[src/rtl/mailbox_ctrl.sv]
// -----------------------------------------------------------------------------
// mailbox_ctrl
//   Single-slot mailbox controller. A producer writes one word into the
//   mailbox register and raises an external shared_flag (flag_set pulse).
//   The consumer side sees the flag come back on flag_value, offers the word
//   with a valid/ready handshake, then lowers the flag (flag_clear pulse).
//
// Ports
//   clk          system clock, rising edge
//   nrst         asynchronous active-low reset
//   wr_req       producer send request, held until wr_ack
//   wr_data      producer word, sampled on the accept edge
//   wr_ack       one-cycle pulse: word accepted
//   flag_set     one-cycle pulse to shared_flag set input
//   flag_clear   one-cycle pulse to shared_flag clear input
//   flag_value   registered value returned by shared_flag
//   rd_valid     word offered to consumer
//   rd_data      offered word, stable while rd_valid
//   rd_ready     consumer accepts
//   timeout_err  sticky consumer-stall error
//
// Build option
//   MAILBOX_TIMEOUT_EN : when defined, a word left unaccepted for TIMEOUT_CYC
//   cycles is dropped and timeout_err is raised. When undefined, no counter
//   is built and timeout_err is tied low.
// -----------------------------------------------------------------------------
module mailbox_ctrl #(
    parameter int DATA_W      = 8,
    parameter int TIMEOUT_CYC = 16
) (
    input  logic              clk,
    input  logic              nrst,
    input  logic              wr_req,
    input  logic [DATA_W-1:0] wr_data,
    output logic              wr_ack,
    output logic              flag_set,
    output logic              flag_clear,
    input  logic              flag_value,
    output logic              rd_valid,
    output logic [DATA_W-1:0] rd_data,
    input  logic              rd_ready,
    output logic              timeout_err
);

    localparam logic [0:0] P_IDLE  = 1'b0;
    localparam logic [0:0] P_BUSY  = 1'b1;

    localparam logic [1:0] C_IDLE  = 2'd0;
    localparam logic [1:0] C_OFFER = 2'd1;
    localparam logic [1:0] C_CLEAR = 2'd2;

    logic [0:0]        r_p_state;
    logic [1:0]        r_c_state;
    logic [DATA_W-1:0] r_mailbox;
    logic [DATA_W-1:0] r_rd_data;
    logic              r_wr_ack;
    logic              r_flag_set;
    logic              r_flag_clear;
    logic              r_rd_valid;

    logic              w_accept;
    logic              w_handshake;
    logic              w_expire;

    // Accept only when the previous message is fully retired: flag low and
    // the consumer back in C_IDLE (a consumer still in C_CLEAR blocks it).
    assign w_accept    = (r_p_state == P_IDLE) && wr_req && !flag_value &&
                         (r_c_state == C_IDLE);
    assign w_handshake = (r_c_state == C_OFFER) && r_rd_valid && rd_ready;

`ifdef MAILBOX_TIMEOUT_EN
    localparam int               CNT_W    = $clog2(TIMEOUT_CYC);
    localparam logic [CNT_W-1:0] CNT_LAST = CNT_W'(TIMEOUT_CYC - 1);

    logic [CNT_W-1:0] r_stall_cnt;
    logic             r_timeout_err;

    // rd_ready on the expiry edge takes precedence as a normal handshake.
    assign w_expire = (r_c_state == C_OFFER) && !rd_ready &&
                      (r_stall_cnt == CNT_LAST);

    always_ff @(posedge clk or negedge nrst) begin
        if (!nrst) begin
            r_stall_cnt   <= '0;
            r_timeout_err <= 1'b0;
        end else begin
            if ((r_c_state == C_IDLE) && flag_value) begin
                r_stall_cnt <= '0;
            end else if ((r_c_state == C_OFFER) && !rd_ready && !w_expire) begin
                r_stall_cnt <= r_stall_cnt + 1'b1;
            end
            if (w_expire) begin
                r_timeout_err <= 1'b1;
            end
        end
    end

    assign timeout_err = r_timeout_err;
`else
    logic w_unused_cfg;

    assign w_unused_cfg = (TIMEOUT_CYC >= 2);
    assign w_expire     = 1'b0;
    assign timeout_err  = 1'b0;
`endif

    // Producer side
    always_ff @(posedge clk or negedge nrst) begin
        if (!nrst) begin
            r_p_state  <= P_IDLE;
            r_mailbox  <= '0;
            r_wr_ack   <= 1'b0;
            r_flag_set <= 1'b0;
        end else begin
            r_wr_ack   <= 1'b0;
            r_flag_set <= 1'b0;
            if (r_p_state == P_IDLE) begin
                if (w_accept) begin
                    r_mailbox  <= wr_data;
                    r_wr_ack   <= 1'b1;
                    r_flag_set <= 1'b1;
                    r_p_state  <= P_BUSY;
                end
            end else begin
                // Flag observed high: the message is now owned by the consumer.
                if (flag_value) begin
                    r_p_state <= P_IDLE;
                end
            end
        end
    end

    // Consumer side
    always_ff @(posedge clk or negedge nrst) begin
        if (!nrst) begin
            r_c_state    <= C_IDLE;
            r_rd_data    <= '0;
            r_rd_valid   <= 1'b0;
            r_flag_clear <= 1'b0;
        end else begin
            r_flag_clear <= 1'b0;
            case (r_c_state)
                C_IDLE: begin
                    if (flag_value) begin
                        r_rd_data  <= r_mailbox;
                        r_rd_valid <= 1'b1;
                        r_c_state  <= C_OFFER;
                    end
                end
                C_OFFER: begin
                    if (w_handshake || w_expire) begin
                        r_rd_valid   <= 1'b0;
                        r_flag_clear <= 1'b1;
                        r_c_state    <= C_CLEAR;
                    end
                end
                C_CLEAR: begin
                    // Wait for the flag to drop so the same message is not
                    // consumed twice.
                    if (!flag_value) begin
                        r_c_state <= C_IDLE;
                    end
                end
                default: begin
                    r_c_state <= C_IDLE;
                end
            endcase
        end
    end

    assign wr_ack     = r_wr_ack;
    assign flag_set   = r_flag_set;
    assign flag_clear = r_flag_clear;
    assign rd_valid   = r_rd_valid;
    assign rd_data    = r_rd_data;

endmodule
[config.mk]
export PLATFORM = asap7
export DESIGN_NAME = mailbox_ctrl
export DESIGN_NICKNAME = d
export VERILOG_FILES = /design/src/rtl/mailbox_ctrl.sv
export SDC_FILE = /design/constraint.sdc
export NUM_CORES = 1
export LEC_CHECK = 0
export ABC_AREA = 1
export BUFFER_PORTS_ARGS = -buffer_cell BUFx4_ASAP7_75t_R
export CORE_ASPECT_RATIO = 1.1
export CORE_MARGIN = 1
export CORE_UTILIZATION = 58
export CORNER = BC
export CTS_BUF_LIST = BUFx8_ASAP7_75t_R BUFx16f_ASAP7_75t_R
export DETAILED_ROUTE_END_ITERATION = 10
export GPL_TIMING_DRIVEN = 0
export PLACE_DENSITY = 0.8
export SLEW_MARGIN = 25
export SYNTH_ARGS = -nofsm -noshare
export SYNTH_HDL_FRONTEND = slang
export SYNTH_SLANG_ARGS = --single-unit
[constraint.sdc]
# times in ps, capacitances in fF
create_clock -name clk -period 336 [get_ports clk]
set_clock_uncertainty 20 [all_clocks]
set_input_delay 67.2 -clock clk [delete_from_list [all_inputs] [get_ports clk]]
set_output_delay 67.2 -clock clk [all_outputs]
set_load 10 [all_outputs]
## After elaboration in Yosys (flattened, before gate mapping)

Cells that the tools add are included.

- Register bits after elaboration: 22
- Input port bits: 13

- Multiplexer cells: 13
- Bitwise gates (word level): 1
- Reduce and logical (&&, ||, !) cells: 12
- Eq/ne operators: 5

Operators with widths:

| operator | number |
|---|---|
| $mux 1 | 8 |
| $mux 2 | 3 |
| $ne 2x2->1 const B | 3 |
| $pmux 2 s3 | 1 |
| $reduce_and 3->1 | 2 |
| $logic_and 1x1->1 | 5 |
| $reduce_and 2->1 | 2 |
| $eq 2x1->1 const B | 1 |
| $eq 2x2->1 const B | 1 |
| $logic_not 2->1 | 1 |
| $pmux 1 s2 | 1 |
| $reduce_bool 2->1 | 1 |
| $logic_not 1->1 | 1 |
| $not 1->1 | 1 |

## Depth between registers and ports, before layout

Gate-level depths: netlist (run 1).

- Depth after elaboration: 6
- Depth in mapped cells: 5

## Least setup slack after synthesis (run 1)

OpenSTA, ideal clock, no wires.

- Path type: flip-flop to output port
- From: register flag_set (netlist name)
- To: output wr_ack
- Slack: 143.7 ps
- Data arrival time: 105.1 ps
- Cell stages (with the launch flop): 3
- Required time: 248.8 ps
- Path buffers: 1
- Cell sequence: DFFASRHQNx1 > INVx1 > BUFx2

RTL lines:

| element | RTL line | source |
|---|---|---|
| end: declaration | 35 | `output logic wr_ack,` |

## Worst setup path in the final report (run 1)

- From: register r_rd_valid (netlist: rd_valid)
- To: output rd_valid

RTL lines:

| element | RTL line | source |
|---|---|---|
| start: declaration | 59 | `logic r_rd_valid;` |
| start signal: assignment | 138 | `r_rd_valid <= 1'b0;` |
| start signal: assignment | 146 | `r_rd_valid <= 1'b1;` |
| start signal: assignment | 152 | `r_rd_valid <= 1'b0;` |
| end: declaration | 39 | `output logic rd_valid,` |

No word-level cell between the ends.

==> metrics, run 1 <==
die area roughly 54 um^2; maximum number of pins on one net before global-route repair 23; arrival time reported for the critical path endpoint about 130 ps; Critical Path Fanout Max 4; result of the run finished, final reports clean; nature of the critical path endpoint output pin; final hold violations 0; source-to-sink clock delay at the later pin of the worst-skew pair between 30 and 40 ps; proportion of power drawn by combinational gates 0.511; TritonCTS clock tree built; area of the multi-input gates 6.430 um^2; number of max-slew violations in the final report 0; WS Path Type flip-flop to output pin; Slew headroom 0.7212; gr usage total 0.06172; number of buffers inserted during clock tree synthesis 3; number of vias after detailed routing 1021; instance count after placement with tap cells included approximately 190; wirelength, routed 250 um; RSZ-0062 raised after global routing no; Filler Cell Count roughly 130; M3 WL 120 um; clock tree root buffer cell BUFx8; post-DR wirelength/cell roughly 1.3 um; setup-violating endpoint count in the final report 0; Vias/cell approximately 5.2; crit path launch type flip-flop; placed instance area approximately 21 um^2; flip-flop and latch count after synthesis 22; cell area after layout between 20 and 25 um^2; total DRC errors in the routed layout 0; CTS Hold Buffers Added 0; total congestion overflow after global routing 0; final layout net count 170; setup repair bufs after CTS 0; number of violations reported at the end of detailed-routing iteration 0 8; Resize count post-CTS 0; total number of placement rows 20; register area roughly 8.3 um^2; clock share of power 0.155; Psw roughly 0.24 mW; proportion of power drawn by flip-flops and latches 0.335; gate count of the mapped netlist about 110; via count of the first global-routing pass 998; library cells used by synthesis 19; Final ANT Viol Nets 0; clock slew at reported path FFs between 10 and 15 ps; M2 WL 96 um; leakage power between 10 and 15 nW; layout overhead on the synthesized area 31.18%; width of the die a little over 7 um; net switching share of the total power 0.4490; core area around 27 um^2; M4 wire length 21 um; die extent in y around 7.6 um; Clock Tree Buf Depth 2; netlist area before placement 16.46 um^2; maximum clock rate 4681 MHz; endpoint required time on the critical path 249 ps; final weighted congestion in routability-driven placement ~0.48; share of the cycle needed by the critical path after routing 0.6358; number of H-tree levels 1; Hold/Removal Path Class primary input to flip-flop; sink count of the clock tree 22; internal power of the cells ~0.30 mW; Pre-Repair DR Iteration Count 2; effective utilization at floorplan 0.6070; proportion of synthesized chip area in sequential cells 0.5066; Port Buffer Count 23; Max rail drop VDD about 0.014 V; yosys synthesis warning count 1; Ant. Diodes 0; HPWL reported at the end of detailed placement between 150 and 200 um; Layout Cells excl Fill 196; Design Power approximately 0.54 mW; setup total negative slack 0 ps; post-synthesis area per instance around 0.15 um^2; Worst-Margin Slew just under 90 ps; global-route wire length before repair 429 um; count of pins on the block boundary 26; max cap viols 0; ratio of cells with drive above 1 in the final layout 0.2436; clock period minus worst slack between 200 and 250 ps; P per Cell Area 25180 nW/um^2
==> layout make-up <==
| type | count | area share |
|---|---|---|
| tie | 23 | 0.04659 |
| timing repair buffer | 23 | 0.1087 |
| tap | 40 | 0.05402 |
| clock buffer | 4 | 0.03241 |
| sequential | 22 | 0.3862 |
| multi-input combinational | 57 | 0.2978 |
| buffer | 5 | 0.02971 |
| inverter | 22 | 0.04456 |
==> metal layers <==
metal	part of all wire	track usage
M6	0	0
M2	0.38	0.1389
M7	0	0
M3	0.48	0.1156
M4	0.084	0.02490
M5	0.044	0.02660
==> registers in the layout, indices dropped and copies added (netlist names) <==
register / flops
rd_valid: 1
r_mailbox: 8
flag_clear: 1
r_c_state: 2
flag_set: 1
rd_data: 8
r_p_state: 1
==> Yosys cell counts, drive strengths merged <==
master,instances,share of area
TIEHI,1,0.0027
AND2,3,0.019
AND3,1,0.0053
NAND3,9,0.088
AOI21,1,0.0071
AO21,1,0.0053
NAND2,20,0.11
INV,22,0.058
NOR2,4,0.025
DFFASRHQN,22,0.51
OAI21,18,0.13
TIELO,1,0.0027
BUF,5,0.039
==> final timing paths <==
path                              start            to  slack (ps)  cells after the start
setup / recovery               rd_valid      rd_valid         122                      2
hold / removal               flag_value     r_p_state          18                      2
setup reg to reg           r_c_state[0]  r_mailbox[5]         163                      3
hold reg to reg            r_mailbox[6]    rd_data[6]          18                      1
max in group asynchronous          nrst     r_p_state         265                      1
min in group asynchronous          nrst    flag_clear          19                      1
==> worst max-delay path, stage by stage (launching register included) <==
cell,delay [ps]
DFFASRHQNx1,55
INVx1,11
BUFx4,26
==> power by group through the flow <==
stage	registers (mW)	clock network (mW)	logic (mW)
floorplan	0.181	0	0.225
CTS	0.182	0.0848	0.280
detailed placement	0.184	0	0.278
finish	0.182	0.0841	0.278
global placement	0.183	0	0.276
global route	0.185	0.0883	0.288
==> layout by cell type (no fill, tap or decap) <==
cell type,n
NAND3x1,9
TIEHIx1,22
BUFx12f,1
NAND2x2,2
DFFASRHQNx1,22
BUFx6f,1
TIELOx1,1
INVx1,22
AOI21x1,1
OAI21x1,18
AO21x1,1
BUFx3,1
NAND2x1,18
BUFx8,4
AND2x4,1
BUFx2,2
AND2x2,2
NOR2x2,1
BUFx4,23
NOR2x1,3
AND3x1,1
==> logic make-up after synthesis <==
group,Yosys count,share of synthesized area
AO/OA/AOI/OAI,20,0.1399
buffers and inverters,27,0.09743
AND/OR/NAND/NOR,37,0.2507
flip-flops,22,0.5066
other,2,0.005314
==> per-stage QoR <==
step	setup WS (ps)	utilization	hold slack, ps
6_report	122.4	0.7962	17.94
5_1_grt	119.9	0.7962	17.68
4_1_cts	122.3	0.7962	18.09
3_5_place_dp	145.3	0.7704	18.11
3_3_place_gp	146.9	0.7704	17.51
2_1_floorplan	143.7	-	16.97
Note: power is estimated with default switching activity, not from simulation.
==> run 2, diff against run 1 <==
--- a/config.mk
+++ b/config.mk
@@ -5,16 +5,16 @@
 export SDC_FILE = /design/constraint.sdc
 export NUM_CORES = 1
 export LEC_CHECK = 0
-export ABC_AREA = 1
+export ABC_AREA = 0
 export BUFFER_PORTS_ARGS = -buffer_cell BUFx4_ASAP7_75t_R
 export CORE_ASPECT_RATIO = 1.1
 export CORE_MARGIN = 1
-export CORE_UTILIZATION = 58
+export CORE_UTILIZATION = 53
 export CORNER = BC
 export CTS_BUF_LIST = BUFx8_ASAP7_75t_R BUFx16f_ASAP7_75t_R
 export DETAILED_ROUTE_END_ITERATION = 10
 export GPL_TIMING_DRIVEN = 0
-export PLACE_DENSITY = 0.8
+export PLACE_DENSITY = 0.75
 export SLEW_MARGIN = 25
 export SYNTH_ARGS = -nofsm -noshare
 export SYNTH_HDL_FRONTEND = slang
==> constraint.sdc (replaced) <==
# times in ps, capacitances in fF
create_clock -name clk -period 210 [get_ports clk]
set_clock_uncertainty 20 [all_clocks]
set_input_delay 42 -clock clk [delete_from_list [all_inputs] [get_ports clk]]
set_output_delay 42 -clock clk [all_outputs]
set_load 10 [all_outputs]
==> metrics, run 2 <==
result of the run finished, final reports clean; cells taking the most area after synthesis DFFASRHQNx1 (57%), INVx1 (7.2%), OA21x2 (6.3%), AND4x1 (5.6%), AO21x2 (5.6%); global-route wire length before repair roughly 420 um; TritonCTS clock tree built; crit path launch type flip-flop; placed instance area 19.06 um^2; Hold/Removal Path Class primary input to asynchronous set/reset pin; leakage power 8.943 nW; number of max-slew violations in the final report 0; Worst-Margin Slew about 47 ps; global-route M3 utilization 0.1237; source-to-sink clock delay at the later pin of the worst-skew pair about 34 ps; area share of the largest cell type after synthesis 0.5743; M4 track utilization from global routing 0.02454; number of H-tree levels 1; most common library cells after synthesis INVx1 (24), DFFASRHQNx1 (22), OA21x2 (9); main combinational cell family by area after synthesis simple AND/OR/NAND/NOR gates; core area roughly 27 um^2; compound-cell area share of the yosys netlist 0.1355; Async SR Flop Fraction 1.000; nature of the critical path endpoint output pin; yosys synthesis warning count 1; maximum clock rate between 5000 and 6000 MHz; setup total negative slack 0 ps; Vias/cell approximately 5.3; Resize count post-CTS 0; number of buffers inserted during clock tree synthesis 3; Critical R2R Launch r_c_state[0]; Final ANT Viol Nets 0; cell area after layout 19.65 um^2; Slew headroom 0.8532; final hold violations 0; total number of placement rows 20; xor/xnor share of the synthesized area 0; layout overhead on the synthesized area 35.34%; HPWL reported at the end of detailed placement about 170 um; final weighted congestion in routability-driven placement 0.4948; clock slew at reported path FFs approximately 12 ps; wirelength, routed 244 um; Port Buffer Count 24; Reg2Reg Depth 4; library cells used by synthesis 19; Crit. Startpoint rd_valid; P per Cell Area between 40000 and 50000 nW/um^2; maximum number of pins on one net before global-route repair 23; flip-flop and latch count after synthesis 22; Clock Tree Buf Depth 2; number of vias after detailed routing slightly below 1000; worst-case hold slack 4.473 ps; Max rail drop VDD between 0.02 and 0.025 V; total congestion overflow after global routing 0; adder-cell area share of the yosys netlist 0; clock period minus worst slack approximately 190 ps; max cap viols 0; worst setup slack before clock tree synthesis 37.94 ps; Critical Path Fanout Max 3; arrival time reported for the critical path endpoint approximately 130 ps; endpoint required time on the critical path 148 ps; gate count of the mapped netlist between 90 and 100; ratio of cells with drive above 1 in the final layout 0.3862; Design Power ~0.9 mW; gr usage total 0.06238; most used standard cell by instance count after synthesis INVx1; total DRC errors in the routed layout 0; Top FF cell, synth DFFASRHQNx1; width of the die approximately 7 um; effective utilization at floorplan 0.5473; commonest cells after routing, fill and taps aside INVx1 (24), BUFx4 (24), DFFASRHQNx1 (22), TIEHIx1 (22), OA21x2 (9); share of the cycle needed by the critical path after routing 0.8919; final layout net count 160; post-synthesis cell type with the largest combined area DFFASRHQNx1; number of violations reported at the end of detailed-routing iteration 0 1; RSZ-0062 raised after global routing no; Most Crowded Layer GR M2; Ant. Diodes 0; PnR worst setup slack approximately 23 ps; sink count of the clock tree 22; Pre-Repair DR Iteration Count 2; proportion of synthesized chip area in sequential cells 0.5743; WS Path Type flip-flop to output pin; setup-violating endpoint count in the final report 0; via count of the first global-routing pass just under 1000; post-DR wirelength/cell approximately 1.3 um; count of pins on the block boundary 26; die extent in y around 7.5 um; Simple-Gate Fraction of Synth Area 0.1767; netlist area before placement approximately 15 um^2; Filler Cell Count ~140; clock tree root buffer cell BUFx8; post-synthesis area per instance roughly 0.15 um^2; die area about 52 um^2; M2 usage 0.1261
[run 2: cell types whose count changed after synthesis, moves of 2 or more]
cell / change
OA21x2: +9
INVx1: +2
NAND2x2: -2
NOR2x1: -3
NAND3x1: -9
AO21x2: +8
NAND2x1: -10
AND2x2: -2
AND4x1: +8
OAI21x1: -17
NAND3x2: +2
[run 2: worst max-delay path, stage by stage (launching register included)]
cell and delay, ps:
DFFASRHQNx1 49, INVx1 14, BUFx4 27
[run 2: final cells by class]
| type | count | area [um^2] | area share |
|---|---|---|---|
| flip-flops and latches | 22 | 8.340 | 0.4243 |
| multi-input cells | 42 | 4.534 | 0.2307 |
| inverters | 25 | 1.108 | 0.05638 |
| clock buffers | 3 | 0.5249 | 0.02671 |
| plain buffers | 5 | 0.4520 | 0.02300 |
| well taps | 40 | 1.166 | 0.05935 |
| repair buffers | 25 | 2.522 | 0.1283 |
| tie cells | 23 | 1.006 | 0.05119 |
[run 2: final timing paths]
path	endpoint	slack (ps)
worst min-delay path	flag_set	4
worst min register to register	rd_valid	22
worst max register to register	r_mailbox[7]	35
max in group asynchronous	r_mailbox[6]	154
worst max-delay path	rd_valid	23
min in group clk	flag_clear	8
[run 2: cell families (layout without fill, tap and decap cells)]
logic type      count (synthesis)  count (layout)
simple gates                   23              23
compound gates                 19              19
flops                          22              22
buf+inv                        30              58
other cells                     2              23
[run 2: metal layers]
metal	up-vias	part of all wire	wire length (um)
M4	24	0.090	22
M5	0	0.061	15
M7	-	0	0
M3	62	0.50	122
M2	526	0.34	82
M1	372	-	-
M6	0	0	0
[run 2: report_power, final]
group	internal (mW)	switching, mW	leakage, nW
combinational	0.194	0.264	5.95
sequential	0.262	0.0513	2.53
clock	0.0650	0.0473	0.457
[run 2: timing repair]
| item | in CTS | in global routing |
|---|---|---|
| hold buffers | 1 | 0 |
| setup buffers | 0 | 0 |
| hold endpoints to repair | 22 | 0 |
[run 2: stage by stage]
step	instances	utilization
5_1_grt	185	0.7407
3_3_place_gp	181	0.7181
3_5_place_dp	181	0.7181
4_1_cts	185	0.7407
2_1_floorplan	117	-
6_report	185	0.7407
==> run 3, diff against run 2 <==
--- a/config.mk
+++ b/config.mk
@@ -5,16 +5,16 @@
 export SDC_FILE = /design/constraint.sdc
 export NUM_CORES = 1
 export LEC_CHECK = 0
-export ABC_AREA = 0
+export ABC_AREA = 1
 export BUFFER_PORTS_ARGS = -buffer_cell BUFx4_ASAP7_75t_R
 export CORE_ASPECT_RATIO = 1.1
 export CORE_MARGIN = 1
-export CORE_UTILIZATION = 53
+export CORE_UTILIZATION = 54
 export CORNER = BC
 export CTS_BUF_LIST = BUFx8_ASAP7_75t_R BUFx16f_ASAP7_75t_R
 export DETAILED_ROUTE_END_ITERATION = 10
 export GPL_TIMING_DRIVEN = 0
-export PLACE_DENSITY = 0.75
+export PLACE_DENSITY = 0.76
 export SLEW_MARGIN = 25
 export SYNTH_ARGS = -nofsm -noshare
 export SYNTH_HDL_FRONTEND = slang
==> metrics, run 3 (same netlist as run 1, synthesis figures left out) <==
result of the run finished, final reports clean; number of buffers inserted during clock tree synthesis 3; Crit. Startpoint rd_valid; setup repair bufs after CTS 0; RSZ-0062 raised after global routing no; number of H-tree levels 1; total DRC errors in the routed layout 0; gr usage total 0.06072; final weighted congestion in routability-driven placement 0.4786; clock slew at reported path FFs about 12 ps; via count of the first global-routing pass about 1000; post-DR wirelength/cell roughly 1.3 um; Vias/cell between 5 and 6; leakage power a little over 10 nW; number of vias after detailed routing around 1000; number of max-slew violations in the final report 0; leading cell type in the layout, fill and taps excluded BUFx4; TritonCTS clock tree built; width of the die 7.264 um; Filler Cell Count approximately 180; max cap viols 0; Pre-Repair DR Iteration Count 2; total number of placement rows 21; arrival time reported for the critical path endpoint 126 ps; effective utilization at floorplan 0.5543; Psw ~0.39 mW; setup slack, reg-to-reg 40 ps; Max rail drop VDD 0.01935 V; net switching share of the total power 0.4482; clock period minus worst slack 187.6 ps; internal power of the cells ~0.48 mW; maximum clock rate about 5300 MHz; Critical Path Fanout Max 4; Ant. Diodes 0; Slew headroom 0.7296; core area around 30 um^2; proportion of power drawn by flip-flops and latches 0.334; maximum number of pins on one net before global-route repair 23; Design Power slightly below 0.9 mW; die area ~57 um^2; final hold violations 0; die extent in y around 8 um; Worst-Margin Slew 86.52 ps; M4 wire length approximately 27 um; endpoint required time on the critical path 148 ps; commonest cells after routing, fill and taps aside BUFx4 (23), INVx1 (22), DFFASRHQNx1 (22), TIEHIx1 (22); Final ANT Viol Nets 0; P per Cell Area roughly 40000 nW/um^2; sink count of the clock tree 22; Critical R2R Launch r_c_state[0]; total congestion overflow after global routing 0; HPWL reported at the end of detailed placement around 190 um; Reg2Reg Depth 3; proportion of power drawn by combinational gates 0.511; clock tree root buffer cell BUFx8; crit path launch type flip-flop; M2 WL 82 um; setup-violating endpoint count in the final report 0; final layout net count around 170; M3 WL approximately 130 um; layout overhead on the synthesized area 32.42%; global-route wire length before repair 428 um; source-to-sink clock delay at the later pin of the worst-skew pair 34 ps; setup total negative slack 0 ps; area of the multi-input gates 6.430 um^2; nature of the critical path endpoint output pin; clock share of power 0.155; Clock Tree Buf Depth 2; count of pins on the block boundary 26; Hold/Removal Path Class primary input to asynchronous set/reset pin; endpoint of the lowest-slack register-to-register path r_mailbox[7]; Port Buffer Count 23; share of the cycle needed by the critical path after routing 0.8932; register area ~8.3 um^2; number of violations reported at the end of detailed-routing iteration 0 30; ratio of cells with drive above 1 in the final layout 0.2532; wirelength, routed between 200 and 300 um; WS Path Type flip-flop to output pin
-- run 3: changes by cell type in the layout (fill, tap and decap cells not counted), sizes merged, moves of 3 or more --
cell | before | now
AND4 | 9 | 0
INV | 25 | 22
NAND2 | 8 | 20
AO21 | 8 | 1
OAI21 | 1 | 18
NAND3 | 2 | 9
NOR2 | 0 | 4
AND2 | 0 | 3
OA21 | 9 | 0
-- run 3: power groups by stage --
stage | registers (mW) | clock network (mW) | logic (mW)
after floorplan | 0.289 | 0 | 0.360
after global placement | 0.292 | 0 | 0.441
after detailed placement | 0.294 | 0 | 0.445
after CTS | 0.291 | 0.137 | 0.449
after global routing | 0.295 | 0.140 | 0.463
final | 0.291 | 0.135 | 0.444
-- run 3: timing repair --
item / CTS / global route
hold endpoints to repair: 23 / 0
resized for setup: 0 / 0
hold buffers: 2 / 0
-- run 3: layout make-up --
class / count / area share
buffer: 5 / 0.02943
clock buffer: 4 / 0.03211
inverter: 22 / 0.04415
multi-input combinational: 57 / 0.2950
sequential: 22 / 0.3826
tap: 42 / 0.05619
tie: 23 / 0.04615
timing repair buffer: 25 / 0.1144
-- run 3: worst max-delay path by stage --
stage | end | slack, ps | cells after the start
4_1_cts | rd_valid | 22 | 2
6_report | rd_valid | 22 | 2
3_3_place_gp | r_mailbox[3] | 43 | 3
2_1_floorplan | wr_ack | 43 | 2
5_1_grt | rd_valid | 20 | 2
3_5_place_dp | r_mailbox[4] | 41 | 3
-- run 3: layer usage --
| layer | GRT usage | share of wire | up-vias |
|---|---|---|---|
| M5 | 0.01980 | 0.044 | 0 |
| M1 | - | - | 401 |
| M3 | 0.1317 | 0.52 | 52 |
| M4 | 0.02807 | 0.11 | 16 |
| M7 | 0 | 0 | - |
| M6 | 0 | 0 | 0 |
| M2 | 0.1168 | 0.33 | 537 |
-- run 3: worst max-delay path: stages, from the launching register on --
cell and delay, ps:
DFFASRHQNx1 54, INVx1 11, BUFx4 26
-- run 3: metrics by stage --
step | hold slack, ps | instances | setup WS (ps) | cell area, um^2 | utilization
6_report | 5.289 | 200 | 22.42 | 21.80 | 0.7339
5_1_grt | 5.288 | 200 | 20.21 | 21.80 | 0.7339
4_1_cts | 5.703 | 200 | 22.22 | 21.80 | 0.7339
3_5_place_dp | 17.69 | 194 | 41.32 | 20.95 | 0.7054
3_3_place_gp | 17.49 | 194 | 43.30 | 20.95 | 0.7054
2_1_floorplan | 5.097 | 129 | 42.90 | 17.38 | -
